`src/rtl/cart_nav_controller.sv`:
```
// Bump-and-steer cart navigator: debounced bumpers, light-seeking cruise, timed escape manoeuvres.
// Optional escape behaviour (BACKUP/SPIN/PUSH) is enabled by defining CART_NAV_ESCAPE_EN.
module cart_nav_controller #(
  parameter int SENSOR_W        = 3,
  parameter int DEBOUNCE_CYCLES = 4,
  parameter int BACKUP_CYCLES   = 8,
  parameter int TURN_CYCLES     = 8
) (
  input  logic                clk,
  input  logic                reset,
  input  logic [SENSOR_W-1:0] ls,
  input  logic [SENSOR_W-1:0] rs,
  input  logic                lb,
  input  logic                rb,
  input  logic                fb,
  input  logic                bb,
  output logic [2:0]          lwa,
  output logic [2:0]          rwa,
  output logic [2:0]          nav_state,
  output logic                bump_evt
);

  localparam int MAX_DUR = (BACKUP_CYCLES > TURN_CYCLES) ? BACKUP_CYCLES : TURN_CYCLES;
  localparam int DUR_W   = $clog2(MAX_DUR + 1);
  localparam int DB_W    = $clog2(DEBOUNCE_CYCLES + 1);

  localparam logic [2:0] WHL_REV  = 3'b100;
  localparam logic [2:0] WHL_FWD  = 3'b010;
  localparam logic [2:0] WHL_STOP = 3'b001;

  typedef enum logic [2:0] {
    S_CRUISE = 3'd0,
    S_BACKUP = 3'd1,
    S_SPIN   = 3'd2,
    S_PUSH   = 3'd3,
    S_HALT   = 3'd4
  } state_t;

  state_t           state, state_n;
  logic [DUR_W-1:0] dur_cnt, dur_n;
  logic             spin_right, spin_right_n;
  logic [2:0]       lwa_n, rwa_n;
  logic             bump_n;

  // Bumper index order: 0 = left, 1 = right, 2 = front, 3 = back.
  logic [3:0]      btn_n;
  logic [DB_W-1:0] db_cnt [4];
  logic [3:0]      pressed;
  logic            halt_c, any_p;

  assign btn_n = {bb, fb, rb, lb};

  always_ff @(posedge clk) begin
    for (int i = 0; i < 4; i++) begin
      if (reset || btn_n[i]) begin
        db_cnt[i] <= '0;
      end else if (db_cnt[i] != DB_W'(DEBOUNCE_CYCLES)) begin
        db_cnt[i] <= db_cnt[i] + 1'b1;
      end
    end
  end

  always_comb begin
    for (int i = 0; i < 4; i++) begin
      pressed[i] = (db_cnt[i] == DB_W'(DEBOUNCE_CYCLES));
    end
  end

  assign halt_c = (pressed[2] & pressed[3]) | (pressed[0] & pressed[1]);
  assign any_p  = |pressed;

  always_comb begin
    state_n      = state;
    spin_right_n = spin_right;
    case (state)
      S_CRUISE: begin
`ifdef CART_NAV_ESCAPE_EN
        if (halt_c) begin
          state_n = S_HALT;
        end else if (pressed[2] | pressed[0] | pressed[1]) begin
          state_n      = S_BACKUP;
          // Left bump spins right, right bump spins left, front-only spins right.
          spin_right_n = pressed[0] | ~pressed[1];
        end else if (pressed[3]) begin
          state_n = S_PUSH;
        end
`else
        if (any_p) state_n = S_HALT;
`endif
      end
      S_BACKUP: begin
        if (halt_c)                                   state_n = S_HALT;
        else if (dur_cnt == DUR_W'(BACKUP_CYCLES - 1)) state_n = S_SPIN;
      end
      S_SPIN: begin
        if (halt_c)                                 state_n = S_HALT;
        else if (dur_cnt == DUR_W'(TURN_CYCLES - 1)) state_n = S_CRUISE;
      end
      S_PUSH: begin
        if (halt_c)                                   state_n = S_HALT;
        else if (dur_cnt == DUR_W'(BACKUP_CYCLES - 1)) state_n = S_CRUISE;
      end
      S_HALT: begin
        if (!any_p) state_n = S_CRUISE;
      end
      default: state_n = S_CRUISE;
    endcase
  end

  // Duration counter only advances in timed states, so it cannot wrap while idling.
  always_comb begin
    dur_n = dur_cnt;
    if (state_n != state) begin
      dur_n = '0;
    end else if (state == S_BACKUP || state == S_SPIN || state == S_PUSH) begin
      dur_n = dur_cnt + 1'b1;
    end
  end

  // Wheel outputs are a function of the state being entered, so they move with the state.
  always_comb begin
    lwa_n = WHL_STOP;
    rwa_n = WHL_STOP;
    case (state_n)
      S_CRUISE: begin
        if (ls > rs) begin
          lwa_n = WHL_STOP; rwa_n = WHL_FWD;
        end else if (rs > ls) begin
          lwa_n = WHL_FWD;  rwa_n = WHL_STOP;
        end else if (ls != '0) begin
          lwa_n = WHL_FWD;  rwa_n = WHL_FWD;
        end
      end
      S_BACKUP: begin
        lwa_n = WHL_REV; rwa_n = WHL_REV;
      end
      S_SPIN: begin
        if (spin_right) begin
          lwa_n = WHL_FWD; rwa_n = WHL_REV;
        end else begin
          lwa_n = WHL_REV; rwa_n = WHL_FWD;
        end
      end
      S_PUSH: begin
        lwa_n = WHL_FWD; rwa_n = WHL_FWD;
      end
      default: begin
        lwa_n = WHL_STOP; rwa_n = WHL_STOP;
      end
    endcase
  end

  assign bump_n = (state_n != state) &&
                  (state_n == S_BACKUP || state_n == S_PUSH || state_n == S_HALT);

  always_ff @(posedge clk) begin
    if (reset) begin
      state      <= S_CRUISE;
      dur_cnt    <= '0;
      spin_right <= 1'b1;
      lwa        <= WHL_STOP;
      rwa        <= WHL_STOP;
      bump_evt   <= 1'b0;
    end else begin
      state      <= state_n;
      dur_cnt    <= dur_n;
      spin_right <= spin_right_n;
      lwa        <= lwa_n;
      rwa        <= rwa_n;
      bump_evt   <= bump_n;
    end
  end

  assign nav_state = state;

endmodule

```
`config.mk`:
```
export PLATFORM = ihp-sg13g2
export DESIGN_NAME = cart_nav_controller
export DESIGN_NICKNAME = d
export VERILOG_FILES = /design/src/rtl/cart_nav_controller.sv
export SDC_FILE = /design/constraint.sdc
export NUM_CORES = 1
export LEC_CHECK = 0
export BUFFER_PORTS_ARGS = -buffer_cell sg13g2_buf_4
export CORE_MARGIN = 20
export CORE_UTILIZATION = 51
export CTS_CLUSTER_DIAMETER = 200
export CTS_CLUSTER_SIZE = 5
export DETAILED_ROUTE_END_ITERATION = 12
export PLACE_DENSITY = 0.87
export SETUP_SLACK_MARGIN = 0.2
export SKIP_LAST_GASP = 1
export SYNTH_ARGS = -nofsm -noshare
export SYNTH_HDL_FRONTEND = slang
export SYNTH_SLANG_ARGS = --single-unit
```
`constraint.sdc`:
```
create_clock -name clk -period 0.85 [get_ports clk]
set_input_delay 0.085 -clock clk [delete_from_list [all_inputs] [get_ports clk]]
set_output_delay 0.085 -clock clk [all_outputs]
set_load 0.005 [all_outputs]
```
# Word-level counts from Yosys, hierarchy flattened

Memories as Yosys holds them, arrays and structs flattened.
Index checks and enable logic that the tools add are counted.

Bitwise logic cells: 7
Multiplexer cells: 38
Order comparisons: 2
Reduce and logical (&&, ||, !) cells: 17
Eq/ne operators: 18
Add/subtract/negate cells: 5

Operators with widths:

| cell                                           | count |
|---|---|
| two-way mux 3 bit                              | 10 |
| two-way mux 1 bit                              | 20 |
| == test 3 bit (second input constant)          | 6 |
| case mux 3 bit (3 select lines)                | 2 |
| adder 3 x 1 -> 3 bit (second input constant)   | 4 |
| == test 3 x 2 -> 1 bit (second input constant) | 4 |
| != test 3 bit (second input constant)          | 4 |
| case mux 3 bit (4 select lines)                | 1 |
| two-way mux 2 bit                              | 5 |
| logical OR 1 bit                               | 8 |
| OR reduction 2 bit                             | 4 |
| == test 3 x 1 -> 1 bit (second input constant) | 2 |
| greater-than comparator 3 bit                  | 2 |
| logical NOT 3 bit                              | 2 |
| bitwise OR 1 bit                               | 5 |
| adder 4 x 1 -> 4 bit (second input constant)   | 1 |
| == test 4 x 3 -> 1 bit (second input constant) | 1 |
| OR reduction 4 bit                             | 1 |
| != test 3 bit                                  | 1 |
| nonzero test 3 bit                             | 1 |
| AND 1 bit                                      | 2 |
| logical AND 1 bit                              | 1 |

Flip-flop bits (word level): 14
Bits in writable memories: 12
Logic and storage cells: 93
Memories: 1

Memories:

| memory | words | width | read ports | clocked after Yosys merged registers in | wr ports | RTL line | RTL |
|---|---|---|---|---|---|---|---|
| db_cnt | 4     | 3     | 4          | 0                                       | 4        | 47       | `logic [DB_W-1:0] db_cnt [4];` |

# Longest topological paths before layout

Gate-level depths: netlist of run 1.
An unclocked memory read counts as a cell.

Word-level depth: 10
Gate-level depth with buffers: 5
Mapped depth without buffers: 5

# Worst setup path after synthesis of run 1

Ideal clock, no wire load.

Path kind: flip-flop to flip-flop
Start point: memory db_cnt[2][2] (netlist name)
End point: register dur_cnt[1]
Clock period less this slack: 860 ps
Arrival: 735 ps
Buffers on the path: 0
Slack: -10 ps
Stages on the path, launching flop included: 6
Cell sequence: dfrbpq_1 -> nor2b_2 -> and4_1 -> nor3_1 -> a22oi_1 -> nor3_1

RTL lines:

| what                   | RTL line | RTL |
|---|---|---|
| start: declaration     | 47       |  |
| end signal: assignment | 166      | `dur_cnt <= dur_n;` |
| end: declaration       | 40       | `logic [DUR_W-1:0] dur_cnt, dur_n;` |

==> flow_summary.json, run 1 <==
{
  "synthTopCellsByArea": "dfrbpq_1, nor3_1, xnor2_1",
  "cp.required_ps": 930,
  "fillers": 157,
  "drt-metal2-wl_um": 3300,
  "grt_pass1_wl_um": 8360,
  "cts_root_buf": "buf_2",
  "dp_hpwl_um": 3850,
  "wl_metal4_um": 683,
  "violations": "negative setup slack",
  "crit_chain": "nor2b_2 > buf_1 > nand4_1 > a21oi_2 > or2_1 > nor2b_1",
  "dr.pass1.iters": 4,
  "path_buf_inv": 1,
  "min_path_type": "in2reg",
  "ys.flop_type": "dfrbpq_1",
  "critPathSlowestCell": "dfrbpq_1",
  "routed_via_density": 5.77,
  "power.leakage_nw": 75.8,
  "fmax_mhz": 916,
  "fin_ws_ps": -242,
  "synth.avg_cell_area_um2": 17.2,
  "setup_violations": 14,
  "outcome": "finished with violations",
  "hold_viol": 0,
  "netlist_top_cells_count": "dfrbpq_1, nor3_1, inv_1, nor2_1, nand2_1",
  "cts_buffer_depth": 2,
  "period_share_pct": 128,
  "timing.hold.ws_ps": 126,
  "overflow": 0,
  "dieArea_um2": 12000,
  "timing.final.crit_period_ps": 1090,
  "synth.largest_area_cell": "dfrbpq_1",
  "fin_setup_tns_ps": -2740,
  "ir_drop_mv": 5.52,
  "die_x_um": 110,
  "drv_slew": 0,
  "slew_headroom_pct": 91.4,
  "start_util_pct": 55.7,
  "routed-wl-metal3_um": 2070,
  "worstSkewPairLatency_ps": 210,
  "portBuffers": 21,
  "grt_usage_pct": 6.24,
  "ys_seq_elements": 26,
  "synth.most_common_cell": "dfrbpq_1",
  "clock_sinks": 26,
  "taps": 0,
  "finClkSkew_ps": 10.5,
  "fin_cells": 256,
  "syn_inst": 144,
  "num_rows": 17,
  "fin_nets": 267,
  "syn2layout_area_growth_pct": 49.7,
  "die_y_um": 110,
  "ios": 22,
  "drc": 0,
  "final_cell_area_um2": 3700,
  "worstPathArrival_ps": 1170,
  "grt_pass1_vias": 1339,
  "p_per_area_nw_per_um2": 621,
  "critical-path-max-stage-delay_ps": 210,
  "num_vias": 1476,
  "start_kind": "register",
  "power_w": 0.00230,
  "synth_top_area_share_pct": 51.5,
  "drv_fanout": 0,
  "place_inst": 226,
  "cts_max_level": 2,
  "avgRoutedWirePerCell_um": 23.8,
  "cpLargestDelayFamily": "simple AND/OR/NAND/NOR gates",
  "max_cap_violations": 0,
  "gp_congestion": 0.486,
  "path_max_fanout": 4,
  "drtAntennaViolNets": 0,
  "yosysWarnings": 1,
  "grt_start_max_net_pins": 9,
  "crit_type": "reg2reg",
  "cp-end-kind": "register",
  "antenna_found_initial": 0,
  "rsz0062_at_grt": "true",
  "synth.distinct_cells": 33,
  "postPlaceCellArea_um2": 3230,
  "clkSlewWorstSetupHoldPaths_ps": 80,
  "worstMarginPinSlew_ps": 215,
  "core_area_um2": 4440,
  "n_antenna_cell": 0,
  "ys_seq_area_share_pct": 51.5,
  "drt-total-wl_um": 6090,
  "drive_gt1_share_pct": 30.9,
  "drt_iter0_markers": 116,
  "numCtsBuffers": 5,
  "syn_area_um2": 2470,
  "cts_tree": "done"
}
==> cell usage in the layout, fill, tap and decap left out, drive strengths merged <==
master	synthesis	routed
nor2	9	9
o21ai	4	4
and2	4	4
xor2	5	5
a221oi	2	2
a21oi	6	6
nand2	9	9
nand4	3	3
or3	1	1
inv	10	12
and4	2	2
a21o	2	2
xnor2	7	7
buf	2	81
dfrbpq	26	26
tiehi	1	26
mux2	2	2
nand2b	3	3
or2	3	3
nor4	5	5
a22oi	4	4
nand3b	2	2
dlygate4sd3	0	6
nor2b	11	11
and3	1	1
or4	1	1
nand3	4	4
nor3	15	15
==> tightest hold or removal path: stages <==
cell and delay (ps):
buf_4 90, nor2_1 50, and2_1 80
==> power by group <==
group	total, W	switching, W	internal (W)
clock	0.000395	0.000256	0.000139
combinational	0.000227	0.000111	0.000116
sequential	0.00168	0.00000939	0.00167
total	0.00230	0.000376	0.00192
==> logic make-up (layout without fill, tap and decap cells) <==
| kind of cell | count (synthesis) | after routing | share of synthesized area (%) |
|---|---|---|---|
| XOR/XNOR | 12 | 12 | 7.04 |
| AO/OA/AOI/OAI | 18 | 18 | 8.06 |
| AND/OR/NAND/NOR | 73 | 73 | 28.8 |
| flip-flops | 26 | 26 | 51.5 |
| multiplexers | 2 | 2 | 1.47 |
| buffers and inverters | 12 | 99 | 2.86 |
| other | 1 | 26 | 0.293 |
==> state kept, by name (all words and copies together) (netlist names) <==
register   count
db_cnt        12
nav_state      3
bump_evt       1
rwa            3
dur_cnt        4
lwa            3
==> metal layers <==
| metal | global-route usage [%] | share of wire, % | up-vias |
|---|---|---|---|
| Metal1 | - | - | 716 |
| Metal2 | 18.9 | 54 | 654 |
| Metal3 | 7.59 | 34 | 103 |
| Metal4 | 0 | 11 | 3 |
| Metal5 | 0 | 0.56 | - |
==> path summary, 6_finish.rpt <==
kind / from / to / slack, ps / cells past startpoint
worst max-delay path: db_cnt[0][2] / nav_state[2] / -240 / 6
worst min-delay path: reset / lwa[2] / 130 / 3
worst max register to register: db_cnt[0][2] / nav_state[2] / -240 / 6
worst min register to register: nav_state[1] / rwa[2] / 390 / 2
==> layout make-up <==
type | count | area (um^2) | area share [%]
clock buffer | 6 | 52.6 | 1.42
clock inverter | 2 | 10.9 | 0.294
inverter | 10 | 58.1 | 1.57
multi-input combinational | 105 | 1250 | 33.8
sequential | 26 | 1290 | 34.7
tie | 26 | 189 | 5.10
timing repair buffer | 81 | 855 | 23.1
==> per-stage QoR <==
step	utilization, %	setup WS [ps]
final	83.4	-242
after global routing	83.4	-284
after CTS	79.1	-174
after detailed placement	72.8	-166
after global placement	72.8	-69.2
after floorplan	-	-3.24
==> timing repair <==
| action | CTS | global route |
|---|---|---|
| gates resized for setup | 18 | 22 |
| setup buffers | 12 | 4 |
| gates cloned | 0 | 0 |
| endpoints found under the hold margin | 8 | 1 |
| hold buffers | 4 | 2 |
| pin swaps | 14 | 9 |
| endpoints found under the setup margin | 22 | 28 |
Note: power is estimated with default switching activity, not from simulation.
==> run 2, diff against run 1 <==
CTS_BUF_LIST = sg13g2_buf_8 sg13g2_buf_16   (was not set)
SKIP_CTS_REPAIR_TIMING = 1   (was not set)
==> flow_summary.json, run 2 (synthesized netlist as in run 1, its figures left out) <==
{
  "outcome": "finished with violations",
  "drt_iter0_markers": 91,
  "final_cell_area_um2": 3550,
  "num_rows": 17,
  "worstSkewPairLatency_ps": 150,
  "fillers": 182,
  "fin_util_pct": 79.9,
  "fmax_mhz": 999,
  "clkSlewWorstSetupHoldPaths_ps": 30,
  "period_share_pct": 118,
  "timing.final.crit_period_ps": 1000,
  "grt_usage_pct": 5.71,
  "fin_ws_ps": -151,
  "start_kind": "register",
  "max_cap_violations": 0,
  "antenna_found_initial": 0,
  "core_area_um2": 4440,
  "hold_path.startpoint": "rb",
  "p_per_area_nw_per_um2": 741,
  "r2r_end": "dur_cnt[3]",
  "rr_worst_depth": 6,
  "routed_via_density": 5.38,
  "setup_violations": 14,
  "reg2reg_slack_ps": -150,
  "drt-total-wl_um": 5050,
  "postPlaceCellArea_um2": 3230,
  "cts_max_level": 2,
  "ir_drop_mv": 5.71,
  "grt_pass1_wl_um": 7680,
  "cts_tree": "done",
  "numCtsBuffers": 5,
  "cts_buffer_depth": 2,
  "clock_sinks": 26,
  "drv_slew": 0,
  "dp_slack_ps": -166,
  "overflow": 0,
  "ios": 22,
  "cp-end-kind": "register",
  "cts_root_buf": "buf_8",
  "hold_depth": 2,
  "path_max_fanout": 4,
  "crit_type": "reg2reg",
  "multiInputGateArea_um2": 1200,
  "dr.pass1.iters": 4,
  "drtAntennaViolNets": 0,
  "slew_headroom_pct": 90.1,
  "dp_hpwl_um": 3850,
  "grt_pass1_vias": 1277,
  "layout_commonest_cell": "buf_1",
  "n_antenna_cell": 0,
  "finClkSkew_ps": 3.83,
  "drc": 0,
  "min_path_type": "in2reg",
  "portBuffers": 21,
  "final_cell_mix": "buf_1, tiehi, buf_4",
  "drive_gt1_share_pct": 29.5,
  "fin_nets": 255,
  "gp_congestion": 0.486,
  "largestRegisters": "db_cnt (12), dur_cnt (4)",
  "grt_start_max_net_pins": 9,
  "worstPathArrival_ps": 1020,
  "taps": 0,
  "avgRoutedWirePerCell_um": 20.7,
  "die_x_um": 110,
  "dieArea_um2": 12000,
  "power.leakage_nw": 80.0,
  "drv_fanout": 0,
  "rr_startpoint": "db_cnt[0][2]",
  "num_vias": 1313,
  "violations": "negative setup slack",
  "final-seq-area_um2": 1290,
  "rsz0062_at_grt": "true",
  "largest-register": "db_cnt",
  "hold_path_end": "db_cnt[1][2]",
  "largest_register_ffs": 12,
  "syn2layout_area_growth_pct": 43.4,
  "worstMarginPinSlew_ps": 248,
  "die_y_um": 110,
  "hold_viol": 0,
  "cp.required_ps": 870,
  "start_util_pct": 55.7
}
-- run 2: cell types whose count changed in the layout (fill, tap and decap cells not counted), moves of 2 or more --
| cell | previous run | this run |
|---|---|---|
| dlygate4sd3_1 | 6 | 0 |
| nor3_2 | 9 | 5 |
| nor3_1 | 6 | 10 |
| buf_8 | 2 | 5 |
| nor4_1 | 0 | 2 |
| nor4_2 | 5 | 3 |
| buf_1 | 41 | 35 |
| buf_2 | 16 | 13 |
-- run 2: layout make-up --
type	count	area share, %
clock buffers	5	3.32
tie cells	26	5.32
repair buffers	69	19.1
clock inverters	3	0.460
flip-flops and latches	26	36.3
multi-input cells	105	33.9
inverters	10	1.64
-- run 2: worst max-delay path by stage --
stage                            start          to  slack [ps]  depth (start not counted)
final                     db_cnt[0][2]  dur_cnt[3]        -150                          6
after global routing      db_cnt[3][2]      rwa[0]        -210                          6
after CTS                 db_cnt[0][2]  dur_cnt[2]        -180                          5
after detailed placement  db_cnt[0][2]  dur_cnt[2]        -170                          5
after global placement    db_cnt[3][2]  dur_cnt[0]         -70                          5
after floorplan           db_cnt[3][2]  dur_cnt[1]          -3                          5
-- run 2: critical path: stages, from the launching register on --
cell,delay [ps]
dfrbpq_1,190
nor2b_2,150
and4_2,230
nor3_2,60
a22oi_1,80
buf_2,120
nor3_1,50
-- run 2: metal layers --
layer | GRT usage, % | part of all wire (%) | vias to the layer above | wire (um)
Metal1 | - | - | 697 | -
Metal2 | 16.6 | 61 | 574 | 3070
Metal3 | 7.45 | 35 | 42 | 1770
Metal4 | 0 | 4.2 | 0 | 211
Metal5 | 0 | 0 | - | 0
-- run 2: stage by stage --
step | TNS (ps) | hold slack, ps | cells | total power, W
detailed placement | -1180 | 230 | 226 | 0.00188
CTS | -1470 | 74.3 | 234 | 0.00262
global route | -2300 | 74.9 | 244 | 0.00270
finish | -1530 | 77.4 | 244 | 0.00263
global placement | -488 | 224 | 226 | 0.00187
floorplan | -13.9 | 143 | 169 | 0.00179
-- run 2: where the power goes --
part / switching, W / internal [W]
Clock: 0.000297 / 0.000445
Combinational: 0.0000955 / 0.0000909
Sequential: 0.00000897 / 0.00169
==> run 3, diff against run 2 <==
clock period = 0.9 ns   (was 0.85 ns; I/O delays follow)
==> flow_summary.json, run 3 (synthesized netlist as in run 1, its figures left out) <==
{
  "outcome": "finished with violations",
  "violations": "negative setup slack",
  "grt_pass1_wl_um": 7490,
  "cts_buffer_depth": 2,
  "grt_start_max_net_pins": 9,
  "fin_cells": 231,
  "slew_headroom_pct": 91.9,
  "overflow": 0,
  "portBuffers": 21,
  "cts_max_level": 2,
  "routed-wl-metal3_um": 1740,
  "power.leakage_nw": 88.8,
  "power_w": 0.00247,
  "n_antenna_cell": 0,
  "drtAntennaViolNets": 0,
  "drive_gt1_share_pct": 24.2,
  "cp-end-kind": "register",
  "path_max_fanout": 4,
  "clock_sinks": 26,
  "dp_hpwl_um": 3780,
  "largest_register_ffs": 12,
  "worstSkewPairLatency_ps": 140,
  "drt_iter0_markers": 70,
  "dr.pass1.iters": 4,
  "fin_nets": 242,
  "drt-total-wl_um": 4830,
  "timing.final.crit_period_ps": 966,
  "fin_ws_ps": -65.7,
  "final_cell_area_um2": 3410,
  "rsz0062_at_grt": "true",
  "drt-metal2-wl_um": 2880,
  "finClkSkew_ps": 3.12,
  "numCtsBuffers": 5,
  "drv_fanout": 0,
  "num_vias": 1274,
  "num_rows": 17,
  "drv_slew": 0,
  "place_inst": 218,
  "timing.hold.ws_ps": 81.9,
  "fillers": 190,
  "dieArea_um2": 12000,
  "taps": 0,
  "gp_congestion": 0.486,
  "setup_violations": 10,
  "hold_viol": 0,
  "cp.required_ps": 910,
  "crit_type": "reg2reg",
  "cts_root_buf": "buf_8",
  "worstPathArrival_ps": 970,
  "ir_drop_mv": 5.29,
  "max_cap_violations": 0,
  "worstMarginPinSlew_ps": 202,
  "clkSlewWorstSetupHoldPaths_ps": 30,
  "min_path_type": "in2reg",
  "wl_metal4_um": 215,
  "avgRoutedWirePerCell_um": 20.9,
  "core_area_um2": 4440,
  "start_util_pct": 55.7,
  "final_cell_mix": "buf_1, tiehi, dfrbpq_1",
  "period_share_pct": 107,
  "die_x_um": 110,
  "largest-register": "db_cnt",
  "syn2layout_area_growth_pct": 37.9,
  "ios": 22,
  "grt_pass1_vias": 1183,
  "fmax_mhz": 1040,
  "start_kind": "register",
  "layout_commonest_cell": "buf_1",
  "die_y_um": 110,
  "cts_tree": "done",
  "largestRegisters": "db_cnt (12), dur_cnt (4)",
  "fin_util_pct": 76.8,
  "antenna_found_initial": 0,
  "postPlaceCellArea_um2": 3180,
  "routed_via_density": 5.52,
  "p_per_area_nw_per_um2": 725,
  "grt_usage_pct": 5.66,
  "drc": 0
}
==> run 3: changes by cell type in the layout (fill, tap and decap cells not counted), moves of 2 or more <==
cell	delta
buf_1	-7
buf_2	-7
dfrbpq_1	+3
dfrbpq_2	-3
nand2_1	+3
nand2_2	-3
nor4_1	+2
nor4_2	-2
==> run 3: cell type report <==
type,count,area (um^2),share of cell area (%)
clock inverter,3,16.3,0.479
tie,26,189,5.53
multi-input combinational,105,1160,34.1
clock buffer,5,118,3.46
inverter,10,58.1,1.70
timing repair buffer,56,586,17.2
sequential,26,1280,37.6
==> run 3: path summary, 6_finish.rpt <==
path	from	to	slack, ps	depth (start not counted)
min reg2reg	db_cnt[1][0]	db_cnt[1][0]	350	2
max reg2reg	db_cnt[0][2]	dur_cnt[3]	-70	5
min	lb	db_cnt[0][1]	80	2
max	db_cnt[0][2]	dur_cnt[3]	-70	5
==> run 3: metrics by stage <==
| stage | setup TNS (ps) | worst slack, ps |
|---|---|---|
| 4_1_cts | -356 | -49.9 |
| 3_5_place_dp | -252 | -37.0 |
| 3_3_place_gp | 0 | 11.4 |
| 2_1_floorplan | 0 | 46.8 |
| 6_report | -448 | -65.7 |
| 5_1_grt | -1260 | -145 |
==> run 3: power by group <==
part	switching (W)	total [W]	internal (W)
Clock	0.000278	0.000698	0.000420
Combinational	0.0000853	0.000168	0.0000822
Sequential	0.0000102	0.00161	0.00160
Total	0.000374	0.00247	0.00210
==> run 3: metal layers <==
layer | part of all wire, % | vias up | global-route usage [%]
Metal1 | - | 667 | -
Metal2 | 60 | 556 | 17.0
Metal3 | 36 | 51 | 7.00
Metal4 | 4.4 | 0 | 0
Metal5 | 0 | - | 0
==> run 3: critical path, cell delays in order, from the launching register on <==
cell,delay [ps]
dfrbpq_1,180
nor2b_2,150
a22oi_1,110
a21oi_2,140
xnor2_1,140
nor3_1,120
